===== src/rtl/proc_pkg.sv =====
// Shared constants and types for the execute/memory pipeline boundary.
package proc_pkg;
    localparam int SW = 32;
    localparam int VW = 128;
    localparam int RW = 5;

    typedef enum logic {IDLE, BURST} mem_state_t;

    // Condition-qualified control bundle carried from E to M.
    typedef struct packed {
        logic          branchTaken;
        logic          pcSrc;
        logic          regWrite;
        logic          memWrite;
        logic          memtoReg;
        logic          vecSel;
        logic [RW-1:0] wa3;
    } exm_ctrl_t;
endpackage


===== src/rtl/vector_store_serializer.sv =====
// Splits a vector store held in M into SW-wide memory write beats and
// drives the per-beat strobe, address and data plus the upstream hold.
module vector_store_serializer #(
    parameter int SW = proc_pkg::SW,
    parameter int VW = proc_pkg::VW
) (
    input  logic          clk,
    input  logic          rst,
    input  logic          load,
    input  logic          startBurst,
    input  logic          flush,
    input  logic          memWrite,
    input  logic          vecSel,
    input  logic [SW-1:0] addrBase,
    input  logic [VW-1:0] storeData,
    output logic          busy,
    output logic          flushPending,
    output logic          memWriteOut,
    output logic [SW-1:0] memAddr,
    output logic [SW-1:0] memData
);
    import proc_pkg::*;

    localparam int NBEATS  = VW / SW;
    localparam int CW      = (NBEATS > 1) ? $clog2(NBEATS) : 1;
    localparam int BYTE_SH = $clog2(SW / 8);

    mem_state_t state, stateNext;
    logic [CW-1:0] beat, beatNext;
    logic pend, pendNext;
    logic lastBeat;
    logic [NBEATS-1:0][SW-1:0] beats;

    assign beats        = storeData;
    assign lastBeat     = (beat == CW'(NBEATS - 1));
    assign busy         = (state == BURST) && !lastBeat;
    assign flushPending = pend;

    always_ff @(posedge clk) begin
        if (!rst) begin
            state <= IDLE;
            beat  <= '0;
            pend  <= 1'b0;
        end else begin
            state <= stateNext;
            beat  <= beatNext;
            pend  <= pendNext;
        end
    end

    // A flush seen mid-burst is remembered; it is consumed on the edge that
    // ends the burst, where the stage loads a bubble instead of capturing.
    always_comb begin
        stateNext = IDLE;
        beatNext  = '0;
        pendNext  = 1'b0;
        case (state)
            IDLE: begin
                if (load && startBurst) stateNext = BURST;
            end
            BURST: begin
                if (!lastBeat) begin
                    stateNext = BURST;
                    beatNext  = beat + 1'b1;
                    pendNext  = pend | flush;
                end else if (load && startBurst) begin
                    stateNext = BURST;
                end
            end
            default: ;
        endcase
    end

    always_comb begin
        memWriteOut = 1'b0;
        memAddr     = addrBase;
        memData     = '0;
        if (state == BURST) begin
            memWriteOut = 1'b1;
            memAddr     = addrBase + (SW'(beat) << BYTE_SH);
            memData     = beats[beat];
        end else if (memWrite && !vecSel) begin
            memWriteOut = 1'b1;
            memData     = beats[0];
        end
    end
endmodule


===== src/rtl/ex_mem_stage.sv =====
// Execute->Memory pipeline register with vector-store serialization;
// holds the upstream pipeline through BusyM while a burst is in flight.
module ex_mem_stage #(
    parameter int SW = proc_pkg::SW,
    parameter int VW = proc_pkg::VW,
    parameter int RW = proc_pkg::RW
) (
    input  logic          clk,
    input  logic          rst,
    input  logic          StallM,
    input  logic          FlushM,
    input  logic          BranchTakenE,
    input  logic          PCSrcECU,
    input  logic          RegWriteECU,
    input  logic          MemWriteECU,
    input  logic          MemtoRegE,
    input  logic          VecSelE,
    input  logic [SW-1:0] ALUResultE,
    input  logic [VW-1:0] ALUResultVE,
    input  logic [VW-1:0] WriteDataVE,
    input  logic [RW-1:0] WA3E,
    output logic          BranchTakenM,
    output logic          PCSrcM,
    output logic          RegWriteM,
    output logic          MemtoRegM,
    output logic          VecSelM,
    output logic [SW-1:0] ALUResultM,
    output logic [VW-1:0] ALUResultVM,
    output logic [RW-1:0] WA3M,
    output logic          ValidM,
    output logic          MemWriteOutM,
    output logic [SW-1:0] MemAddrM,
    output logic [SW-1:0] MemDataM,
    output logic          BusyM
);
    import proc_pkg::*;

    exm_ctrl_t ctrlE, ctrlM;
    logic [VW-1:0] WriteDataVM;
    logic flushPending;
    logic load;

    assign ctrlE = '{branchTaken: BranchTakenE, pcSrc: PCSrcECU,
                     regWrite: RegWriteECU, memWrite: MemWriteECU,
                     memtoReg: MemtoRegE, vecSel: VecSelE, wa3: WA3E};

    assign load = !BusyM && !flushPending && !FlushM && !StallM;

    always_ff @(posedge clk) begin
        if (!rst) begin
            ctrlM       <= '0;
            ValidM      <= 1'b0;
            ALUResultM  <= '0;
            ALUResultVM <= '0;
            WriteDataVM <= '0;
        end else if (!BusyM) begin
            if (flushPending || FlushM) begin
                ctrlM       <= '0;
                ValidM      <= 1'b0;
                ALUResultM  <= '0;
                ALUResultVM <= '0;
                WriteDataVM <= '0;
            end else if (!StallM) begin
                ctrlM       <= ctrlE;
                ValidM      <= 1'b1;
                ALUResultM  <= ALUResultE;
                ALUResultVM <= ALUResultVE;
                WriteDataVM <= WriteDataVE;
            end
        end
    end

    assign BranchTakenM = ctrlM.branchTaken;
    assign PCSrcM       = ctrlM.pcSrc;
    assign RegWriteM    = ctrlM.regWrite;
    assign MemtoRegM    = ctrlM.memtoReg;
    assign VecSelM      = ctrlM.vecSel;
    assign WA3M         = ctrlM.wa3;

    vector_store_serializer #(.SW(SW), .VW(VW)) uSer (
        .clk         (clk),
        .rst         (rst),
        .load        (load),
        .startBurst  (MemWriteECU && VecSelE),
        .flush       (FlushM),
        .memWrite    (ctrlM.memWrite),
        .vecSel      (ctrlM.vecSel),
        .addrBase    (ALUResultM),
        .storeData   (WriteDataVM),
        .busy        (BusyM),
        .flushPending(flushPending),
        .memWriteOut (MemWriteOutM),
        .memAddr     (MemAddrM),
        .memData     (MemDataM)
    );
endmodule

===== config.mk =====
export PLATFORM = asap7
export DESIGN_NAME = ex_mem_stage
export DESIGN_NICKNAME = d
export VERILOG_FILES = /design/src/rtl/proc_pkg.sv /design/src/rtl/vector_store_serializer.sv /design/src/rtl/ex_mem_stage.sv
export SDC_FILE = /design/constraint.sdc
export NUM_CORES = 1
export LEC_CHECK = 0
export ABC_AREA = 1
export BUFFER_PORTS_ARGS = -buffer_cell BUFx2_ASAP7_75t_R
export CAP_MARGIN = 20
export CORE_AREA = 1 1 24.3 24.5
export CORNER = TC
export DETAILED_ROUTE_END_ITERATION = 6
export DIE_AREA = 0 0 25.3 25.5
export GPL_TIMING_DRIVEN = 0
export HOLD_SLACK_MARGIN = 12.0
export PLACE_DENSITY_LB_ADDON = 0.1
export SLEW_MARGIN = 40
export SYNTH_ARGS = -nofsm -noshare
export SYNTH_HDL_FRONTEND = slang
export SYNTH_SLANG_ARGS = --single-unit

===== constraint.sdc =====
# times in ps, capacitances in fF
create_clock -name clk -period 590 [get_ports clk]
set_input_delay 177 -clock clk [delete_from_list [all_inputs] [get_ports clk]]
set_output_delay 177 -clock clk [all_outputs]
set_load 1 [all_outputs]

==> reports/results.ini, run 1 <==
[power]
ir_drop_mv = 2.05
pwr-share-seq_pct = 46.6
power_switching_mw = 0.401
p_leak_nw = 241
power_frac_comb_pct = 18.8
clockPowerShare_pct = 34.6
p_int_mw = 1.01
p_per_area_nw_per_um2 = 5200
sw_frac_of_total_pct = 28.3

[sta]
tightest_slew_ps = 111
clock_skew_ps = 8.10
rsz0062_at_grt = true
max_freq_ghz = 1.75
slew_headroom_pct = 65.3
final-hold-violation-count = 0
finalCriticalPeriod_ps = 572
drv_slew = 0
finalSetupViolations = 0
finalCritPeriodShare_pct = 96.9
layout_setup_ws_ps = 18.4

[logic_synthesis]
synth_nets = 1969
synth.distinct_cells = 29
netlist.area_leader.share_pct = 40.4
netlist_top_cells_area = DFFHQNx1 (40%), AOI22x1 (20%), NOR2x1 (14%), INVx1 (6.3%), OAI21x1 (3.5%)
ys_warn_count = 1
postSynthCellCount = 1665
yosysTopAreaCell = DFFHQNx1
netlist_area_um2 = 219
seq_area_frac_synth_pct = 40.4
postSynthAreaPerCell_um2 = 0.132
synth_seq_cells = 304

[worst_setup_path]
cp-end-kind = primary output
worstPathRequired_ps = 413
worstSetupPathType = register to primary output
slowest_stage = DFFHQNx1
worstPathCellList = BUFx6f > NOR2x2 > FAx1 > NOR2x1 > NAND2x1 > INVx1 > NAND2x2 > NOR2x2 > AND2x2 > NOR2x1 > BUFx2
crit_path_max_fanout = 10
cpPeakStageDelay_ps = 54
worstPathArrival_ps = 395
start_kind = register

[die]
coreArea_um2 = 540
rows = 86
io_pins = 540
floorplan.initialDensity_pct = 40.6
die_h_um = 25.5
die_area_um2 = 645
fp.dieW_um = 25.3

[finish]
drive_gt1_share_pct = 36.3
final_cell_area_um2 = 272
multi_input_area_um2 = 105
nFillCells = 3022
register_area_um2 = 88.6
area_growth_pct = 24.3
layout.nets = 2536
num_antenna_cells = 0
final-instance-count-excl-fill = 2417

[placement]
place_area_um2 = 264
placedCellCount = 2375
dp_slack_ps = -17.4
gp_congestion = 0.579
dp_hpwl_um = 5100
port_buffers = 538

[route]
wl_m4_um = 665
postRouteAntennaNets = 0
drt-wirelength-per-cell_um = 2.65
wl_m3_um = 2850
drc = 0
viasPerCell = 6.93
dr.pass1.iters = 4
drt_iter0_markers = 196
num_vias = 16758
wl_m2_um = 2420
wirelength_um = 6410

[clocking]
clk_latency_ps = 90
cts_made_buffers = 19
numClockSinks = 304
clkTransAtPathRegs_ps = 16
cts_tree = done
root_buffer = BUFx8
cts_buffer_depth = 3
h-tree-depth = 1

[run]
drv_cap = 0

[grt]
grt.total_usage_pct = 11.6
overflow = 0
grt_pass1_wl_um = 9240
grt_max_degree = 24
first_global_vias = 15967

[worst_hold_path]
hold_path_class = register to register

[status]
status = finished, final reports clean

## power groups by stage
stage	Clock, mW	Combinational (mW)	Sequential, mW
CTS	0.496	0.269	0.660
global route	0.512	0.281	0.659
global placement	0	0.266	0.680
finish	0.489	0.267	0.660
floorplan	0	0.177	0.679
detailed placement	0	0.268	0.680
## layout make-up
| class | instances | share of cell area (%) |
|---|---|---|
| clock buffers | 27 | 2.62 |
| flip-flops and latches | 304 | 32.5 |
| clock inverters | 7 | 0.241 |
| plain buffers | 125 | 4.29 |
| well taps | 172 | 1.84 |
| multi-input cells | 917 | 38.7 |
| repair buffers | 547 | 14.7 |
| inverters | 318 | 5.13 |
## timing repair
| item | CTS | global route |
|---|---|---|
| setup endpoints to repair | 54 | 15 |
| hold buffers | 0 | 0 |
| resized for setup | 9 | 2 |
| setup buffers | 6 | 3 |
| pin swaps | 4 | 5 |
## worst max-delay path: cells and delay by family (launching register included)
family                   cells  cell delay [ps]
adder cells (fa/ha/maj)      1               33
buffers and inverters        3               66
flip-flops                   1               54
AND/OR/NAND/NOR              7              148
## path summary, 6_finish.rpt
check,from,to,slack [ps],depth (start not counted)
max,uSer.beat[0]$_SDFF_PP0_,MemAddrM[26],18,11
min,WriteDataVM[75]$_SDFFE_PN0P_,WriteDataVM[75]$_SDFFE_PN0P_,66,3
max reg2reg,uSer.beat[1]$_SDFF_PP0_,ALUResultVM[72]$_SDFFE_PN0P_,254,12
min reg2reg,WriteDataVM[75]$_SDFFE_PN0P_,WriteDataVM[75]$_SDFFE_PN0P_,66,3
## synth_stat cells
master and count:
XOR2x2 21, AO22x1 32, INVx1 317, NOR3x1 3
AND2x2 10, AOI21x1 4, AOI22x1 298, NOR2x1 355
NAND2x2 1, OA211x2 1, AO21x1 5, OAI21x1 66
AND3x1 8, BUFx4f 2, NOR2x2 2, AND4x1 4
FAx1 1, INVx2 1, BUFx4 1, DFFHQNx1 304
BUFx5 9, NAND3x1 12, BUFx3 10, BUFx2 82
BUFx6f 20, BUFx12f 2, OA21x2 67, NAND2x1 25
OR3x1 2
## metrics by stage
step	TNS (ps)	power [mW]	utilization [%]	hold slack [ps]
after global routing	-2.19	1.45	50.4	68.4
after global placement	-27.9	0.946	48.8	65.5
final	0	1.42	50.4	66.1
after detailed placement	-37.9	0.947	48.8	65.7
after CTS	0	1.43	50.3	66.1
after floorplan	0	0.855	-	63.5
## cells in the final DEF (no fill, tap or decap), drive strengths merged, types with 5 or more instances in the layout
cell / n
AND2: 10
AND3: 8
AO21: 5
AO22: 32
AOI22: 298
BUF: 699
DFFHQN: 304
INV: 325
NAND2: 26
NAND3: 12
NOR2: 357
OA21: 67
OAI21: 66
XOR2: 21
## flip-flops by register name (all words and copies together), names as in the netlist
| signal | cells |
|---|---|
| ALUResultM | 32 |
| ALUResultVM | 128 |
| BranchTakenM | 1 |
| MemtoRegM | 1 |
| PCSrcM | 1 |
| RegWriteM | 1 |
| ValidM | 1 |
| VecSelM | 1 |
| WA3M | 5 |
| WriteDataVM | 128 |
| ctrlM | 1 |
| uSer.beat | 2 |
| uSer.flushPending | 1 |
| uSer.state | 1 |
## cells by family (layout without fill, tap and decap cells)
logic type,Yosys count,after routing,synth area share (%)
AOI/OAI and AO/OA,473,473,28.8
buffers and inverters,444,1024,11.7
and+or+nand+nor,422,422,17.4
DFF,304,304,40.4
xor gates and xnor gates,21,21,1.54
adders and majority gates,1,1,0.0931
## layer usage
layer,share of wire (%),global-route usage [%]
M2,38,25.2
M3,45,21.9
M4,10,5.02
M5,7.4,4.90
M6,0,0
M7,0,0
Note: power is estimated with default switching activity, not from simulation.
==> inputs of run 2 (changes only) <==
--- a/config.mk
+++ b/config.mk
@@ -8,10 +8,10 @@
 export ABC_AREA = 1
 export BUFFER_PORTS_ARGS = -buffer_cell BUFx2_ASAP7_75t_R
 export CAP_MARGIN = 20
-export CORE_AREA = 1 1 24.3 24.5
+export CORE_AREA = 1 1 33.9 17.7
 export CORNER = TC
 export DETAILED_ROUTE_END_ITERATION = 6
-export DIE_AREA = 0 0 25.3 25.5
+export DIE_AREA = 0 0 34.9 18.7
 export GPL_TIMING_DRIVEN = 0
 export HOLD_SLACK_MARGIN = 12.0
 export PLACE_DENSITY_LB_ADDON = 0.1
==> constraint.sdc (replaced) <==
# times in ps, capacitances in fF
create_clock -name clk -period 580 [get_ports clk]
set_input_delay 174 -clock clk [delete_from_list [all_inputs] [get_ports clk]]
set_output_delay 174 -clock clk [all_outputs]
set_load 1 [all_outputs]
==> reports/results.ini, run 2 (same netlist as run 1, synthesis figures left out) <==
[worst_setup_path]
crit_path_max_fanout = 4
cp-end-kind = primary output
r2r_cells = 11
worstPathArrival_ps = 394
worstPathRequired_ps = 406
worstPathCellList = BUFx6f > NOR2x2 > FAx1 > NOR2x1 > BUFx3 > NAND3x2 > NOR2x2 > NAND3x1 > XOR2x2 > BUFx2
cp_common_cell = NOR2x2
cpPeakStageDelay_ps = 59
worstSetupPathType = register to primary output
start_kind = register
slowest_stage = DFFHQNx1

[die]
coreArea_um2 = 541
rows = 61
floorplan.initialDensity_pct = 40.5
die_area_um2 = 653
io_pins = 540
fp.dieW_um = 34.9
die_h_um = 18.7

[grt]
grt_pass1_wl_um = 9110
first_global_vias = 16497
grt.total_usage_pct = 11.2
overflow = 0
grt_max_degree = 26

[route]
wl_m3_um = 2500
num_vias = 17056
drt-wirelength-per-cell_um = 2.60
drc = 0
dr.pass1.iters = 4
drt_iter0_markers = 219
viasPerCell = 7.11
wl_m2_um = 2500
wl_m4_um = 558
postRouteAntennaNets = 0
wirelength_um = 6220

[power]
p_leak_nw = 240
ir_drop_mv = 4.59
power_mw = 1.40
p_per_area_nw_per_um2 = 5150

[clocking]
clkTransAtPathRegs_ps = 18
clk_latency_ps = 88
numClockSinks = 304
h-tree-depth = 1
root_buffer = BUFx8
cts_made_buffers = 17
cts_hold_buffers = 0
cts_tree = done
cts_buffer_depth = 3

[finish]
final-instance-count-excl-fill = 2398
drive_gt1_share_pct = 36.5
multi_input_area_um2 = 105
final_cell_area_um2 = 272
layout.nets = 2538
final_cell_mix = BUFx2 (623), NOR2x1 (351), INVx1 (313), DFFHQNx1 (304), AOI22x1 (298)
final_common_cell = BUFx2
nFillCells = 2981
reg_top3 = ALUResultVM x128, WriteDataVM x128, ALUResultM x32
register_area_um2 = 88.6
num_antenna_cells = 0
area_growth_pct = 23.9

[placement]
dp_hpwl_um = 4950
gp_congestion = 0.568
dp_slack_ps = -16.8
placedCellCount = 2356
place_area_um2 = 263
port_buffers = 538

[run]
drv_cap = 0

[sta]
rsz0062_at_grt = true
layout_setup_ws_ps = 12.1
max_freq_ghz = 1.76
slew_headroom_pct = 65.0
clock_skew_ps = 6.33
finalCritPeriodShare_pct = 97.9
final-hold-violation-count = 0
finalCriticalPeriod_ps = 568
finalSetupViolations = 0
tightest_slew_ps = 112
fin_setup_tns_ps = 0
drv_slew = 0

[worst_hold_path]
hold_path_class = register to register
min_path_cells = 3

[status]
status = finished, final reports clean

==> run 2: cell count changes in the layout (fill, tap and decap cells not counted), sizes merged <==
cell     previous run  this run
INV               325       320
BUF               699       703
CKINVDC             0         1
==> run 2: through the flow <==
stage	utilization (%)	hold slack, ps
floorplan	-	63.5
global placement	48.6	65.4
detailed placement	48.6	66.1
CTS	50.2	66.4
global route	50.2	68.2
finish	50.2	66.3
==> run 2: metal layers <==
| layer | up-vias | share of wire [%] | GRT usage (%) |
|---|---|---|---|
| M2 | 8969 | 40 | 25.6 |
| M5 | 4 | 11 | 6.69 |
| M6 | 0 | 0 | 0 |
| M4 | 499 | 9.0 | 4.21 |
| M7 | - | 0 | 0 |
| M1 | 6532 | - | - |
| M3 | 1052 | 40 | 19.1 |
==> run 2: what timing repair did <==
| action | in CTS | in global routing |
|---|---|---|
| endpoints found under the setup margin | 54 | 26 |
| resized for setup | 15 | 4 |
| setup buffers | 7 | 5 |
| cloned | 0 | 1 |
| pin swaps | 8 | 4 |
==> run 2: path summary, 6_finish.rpt <==
path / from / slack (ps) / to
setup / recovery: uSer.beat[0]$_SDFF_PP0_ / 12 / MemAddrM[31]
hold / removal: WriteDataVM[109]$_SDFFE_PN0P_ / 66 / WriteDataVM[109]$_SDFFE_PN0P_
setup reg to reg: uSer.beat[1]$_SDFF_PP0_ / 228 / ALUResultVM[88]$_SDFFE_PN0P_
hold reg to reg: WriteDataVM[109]$_SDFFE_PN0P_ / 66 / WriteDataVM[109]$_SDFFE_PN0P_
==> run 2: final cells by class <==
cell class	count	share of cell area (%)
clock inverter	3	0.220
buffer	125	4.30
inverter	318	5.16
tap	153	1.64
sequential	304	32.6
multi-input combinational	917	38.8
timing repair buffer	551	14.9
clock buffer	27	2.34
==> run 2: critical path: cells and delay by family (launching register included) <==
kind	cells	cell delay, ps
xor gates and xnor gates	1	32
adders and majority gates	1	38
and+or+nand+nor	5	103
DFF	1	59
buffers and inverters	3	72
==> run 2: report_power, final <==
part | total (mW) | internal, mW | switching [mW]
clock network | 0.457 | 0.230 | 0.227
logic | 0.272 | 0.111 | 0.161
registers | 0.670 | 0.657 | 0.0124
==> inputs of run 3 (changes only) <==
--- a/config.mk
+++ b/config.mk
@@ -6,15 +6,15 @@
 export NUM_CORES = 1
 export LEC_CHECK = 0
 export ABC_AREA = 1
-export BUFFER_PORTS_ARGS = -buffer_cell BUFx2_ASAP7_75t_R
 export CAP_MARGIN = 20
 export CORE_AREA = 1 1 33.9 17.7
 export CORNER = TC
 export DETAILED_ROUTE_END_ITERATION = 6
 export DIE_AREA = 0 0 34.9 18.7
+export DONT_BUFFER_PORTS = 1
 export GPL_TIMING_DRIVEN = 0
-export HOLD_SLACK_MARGIN = 12.0
-export PLACE_DENSITY_LB_ADDON = 0.1
+export HOLD_SLACK_MARGIN = 5.0
+export PLACE_DENSITY = 0.61
 export SLEW_MARGIN = 40
 export SYNTH_ARGS = -nofsm -noshare
 export SYNTH_HDL_FRONTEND = slang
==> reports/results.ini, run 3 (same netlist as run 1, synthesis figures left out) <==
[status]
status = finished, final reports clean

[power]
power_mw = 1.38
ir_drop_mv = 3.57
p_per_area_nw_per_um2 = 5950
p_leak_nw = 194

[placement]
port_buffers = 0
dp_slack_ps = -7.73
gp_congestion = 0.596
dp_hpwl_um = 4820

[finish]
num_antenna_cells = 0
layout.nets = 1996
area_growth_pct = 6.08
register_area_um2 = 88.6
final_common_cell = NOR2x1
drive_gt1_share_pct = 16.0
multi_input_area_um2 = 105
nFillCells = 2626
reg_top3 = ALUResultVM x128, WriteDataVM x128, ALUResultM x32
final_cell_mix = NOR2x1 (353), INVx1 (313), DFFHQNx1 (304), AOI22x1 (298), BUFx2 (83)
utilization_pct = 43.0

[die]
fp.dieW_um = 34.9
floorplan.initialDensity_pct = 40.5
io_pins = 540
rows = 61
die_h_um = 18.7
coreArea_um2 = 541
die_area_um2 = 653

[sta]
slew_headroom_pct = 64.3
drv_slew = 0
max_freq_ghz = 1.78
final-hold-violation-count = 0
finalCritPeriodShare_pct = 97.0
fin_setup_tns_ps = 0
finalCriticalPeriod_ps = 563
layout_setup_ws_ps = 17.1
clock_skew_ps = 8.59
tightest_slew_ps = 114
finalSetupViolations = 0

[clocking]
clkTransAtPathRegs_ps = 19
clk_latency_ps = 89
cts_buffer_depth = 3
numClockSinks = 304
root_buffer = BUFx8
cts_tree = done
h-tree-depth = 1
cts_made_buffers = 17

[route]
drc = 0
viasPerCell = 8.05
postRouteAntennaNets = 0
wirelength_um = 6100
num_vias = 14925
drt-wirelength-per-cell_um = 3.29
drt_iter0_markers = 303
dr.pass1.iters = 4

[worst_setup_path]
start_kind = register
worstPathArrival_ps = 389
slowest_stage = DFFHQNx1
rrSetupSlack_ps = 219
crit_path_max_fanout = 10
cpPeakStageDelay_ps = 55
worstSetupPathType = register to primary output
cp-end-kind = primary output
worstPathCellList = BUFx6f > NOR2x2 > FAx1 > NOR2x1 > BUFx3 > NAND3x1 > NOR2x1 > NAND3x1 > XOR2x2
worstPathRequired_ps = 406

[grt]
grt_max_degree = 26
grt.total_usage_pct = 10.8
first_global_vias = 13736
overflow = 0
grt_pass1_wl_um = 8620

[run]
drv_cap = 0

[worst_hold_path]
hold_path_class = register to register

run 3: repair_timing:
action,CTS,global route
setup endpoints to repair,24,31
pin swaps,3,4
gates resized for setup,6,6
setup buffers,4,5
hold buffers,0,0
run 3: cell type report:
| class | instances | area share (%) |
|---|---|---|
| multi-input cells | 917 | 45.2 |
| flip-flops and latches | 304 | 38.1 |
| inverters | 318 | 6.01 |
| plain buffers | 125 | 5.03 |
| clock buffers | 28 | 3.33 |
| well taps | 153 | 1.92 |
| repair buffers | 9 | 0.338 |
| clock inverters | 1 | 0.0313 |
run 3: through the flow:
stage / cell area [um2] / cells / hold slack [ps]
after floorplan: 219 / 1665 / 63.5
after global placement: 224 / 1818 / 65.1
after detailed placement: 224 / 1818 / 65.5
after CTS: 232 / 1850 / 66.0
after global routing: 233 / 1855 / 68.1
final: 233 / 1855 / 65.7
run 3: critical path: cells and delay by family, from the launching register on:
kind | cells | cell delay (ps)
simple gates | 5 | 119
flops | 1 | 55
buf+inv | 2 | 53
fa+ha+maj | 1 | 38
xor+xnor | 1 | 34
run 3: worst paths after layout:
kind / endpoint / startpoint / cells after the start
worst min register to register: WriteDataVM[75]$_SDFFE_PN0P_ / WriteDataVM[75]$_SDFFE_PN0P_ / 3
worst max register to register: ALUResultVM[19]$_SDFFE_PN0P_ / uSer.beat[0]$_SDFF_PP0_ / 12
worst max-delay path: MemAddrM[31] / uSer.beat[0]$_SDFF_PP0_ / 9
worst min-delay path: WriteDataVM[75]$_SDFFE_PN0P_ / WriteDataVM[75]$_SDFFE_PN0P_ / 3
run 3: where the power goes:
part / switching, mW / total (mW) / leakage [nW] / internal, mW
Combinational: 0.138 / 0.206 / 114 / 0.0676
Clock: 0.223 / 0.508 / 12.2 / 0.284
Sequential: 0.0125 / 0.670 / 67.8 / 0.657
run 3: layer usage:
metal / GRT usage, % / part of all wire [%] / routed length (um)
M2: 24.1 / 39 / 2380
M3: 17.4 / 38 / 2340
M4: 5.65 / 11 / 648
M5: 6.87 / 12 / 727
M6: 0 / 0 / 0
M7: 0 / 0 / 0
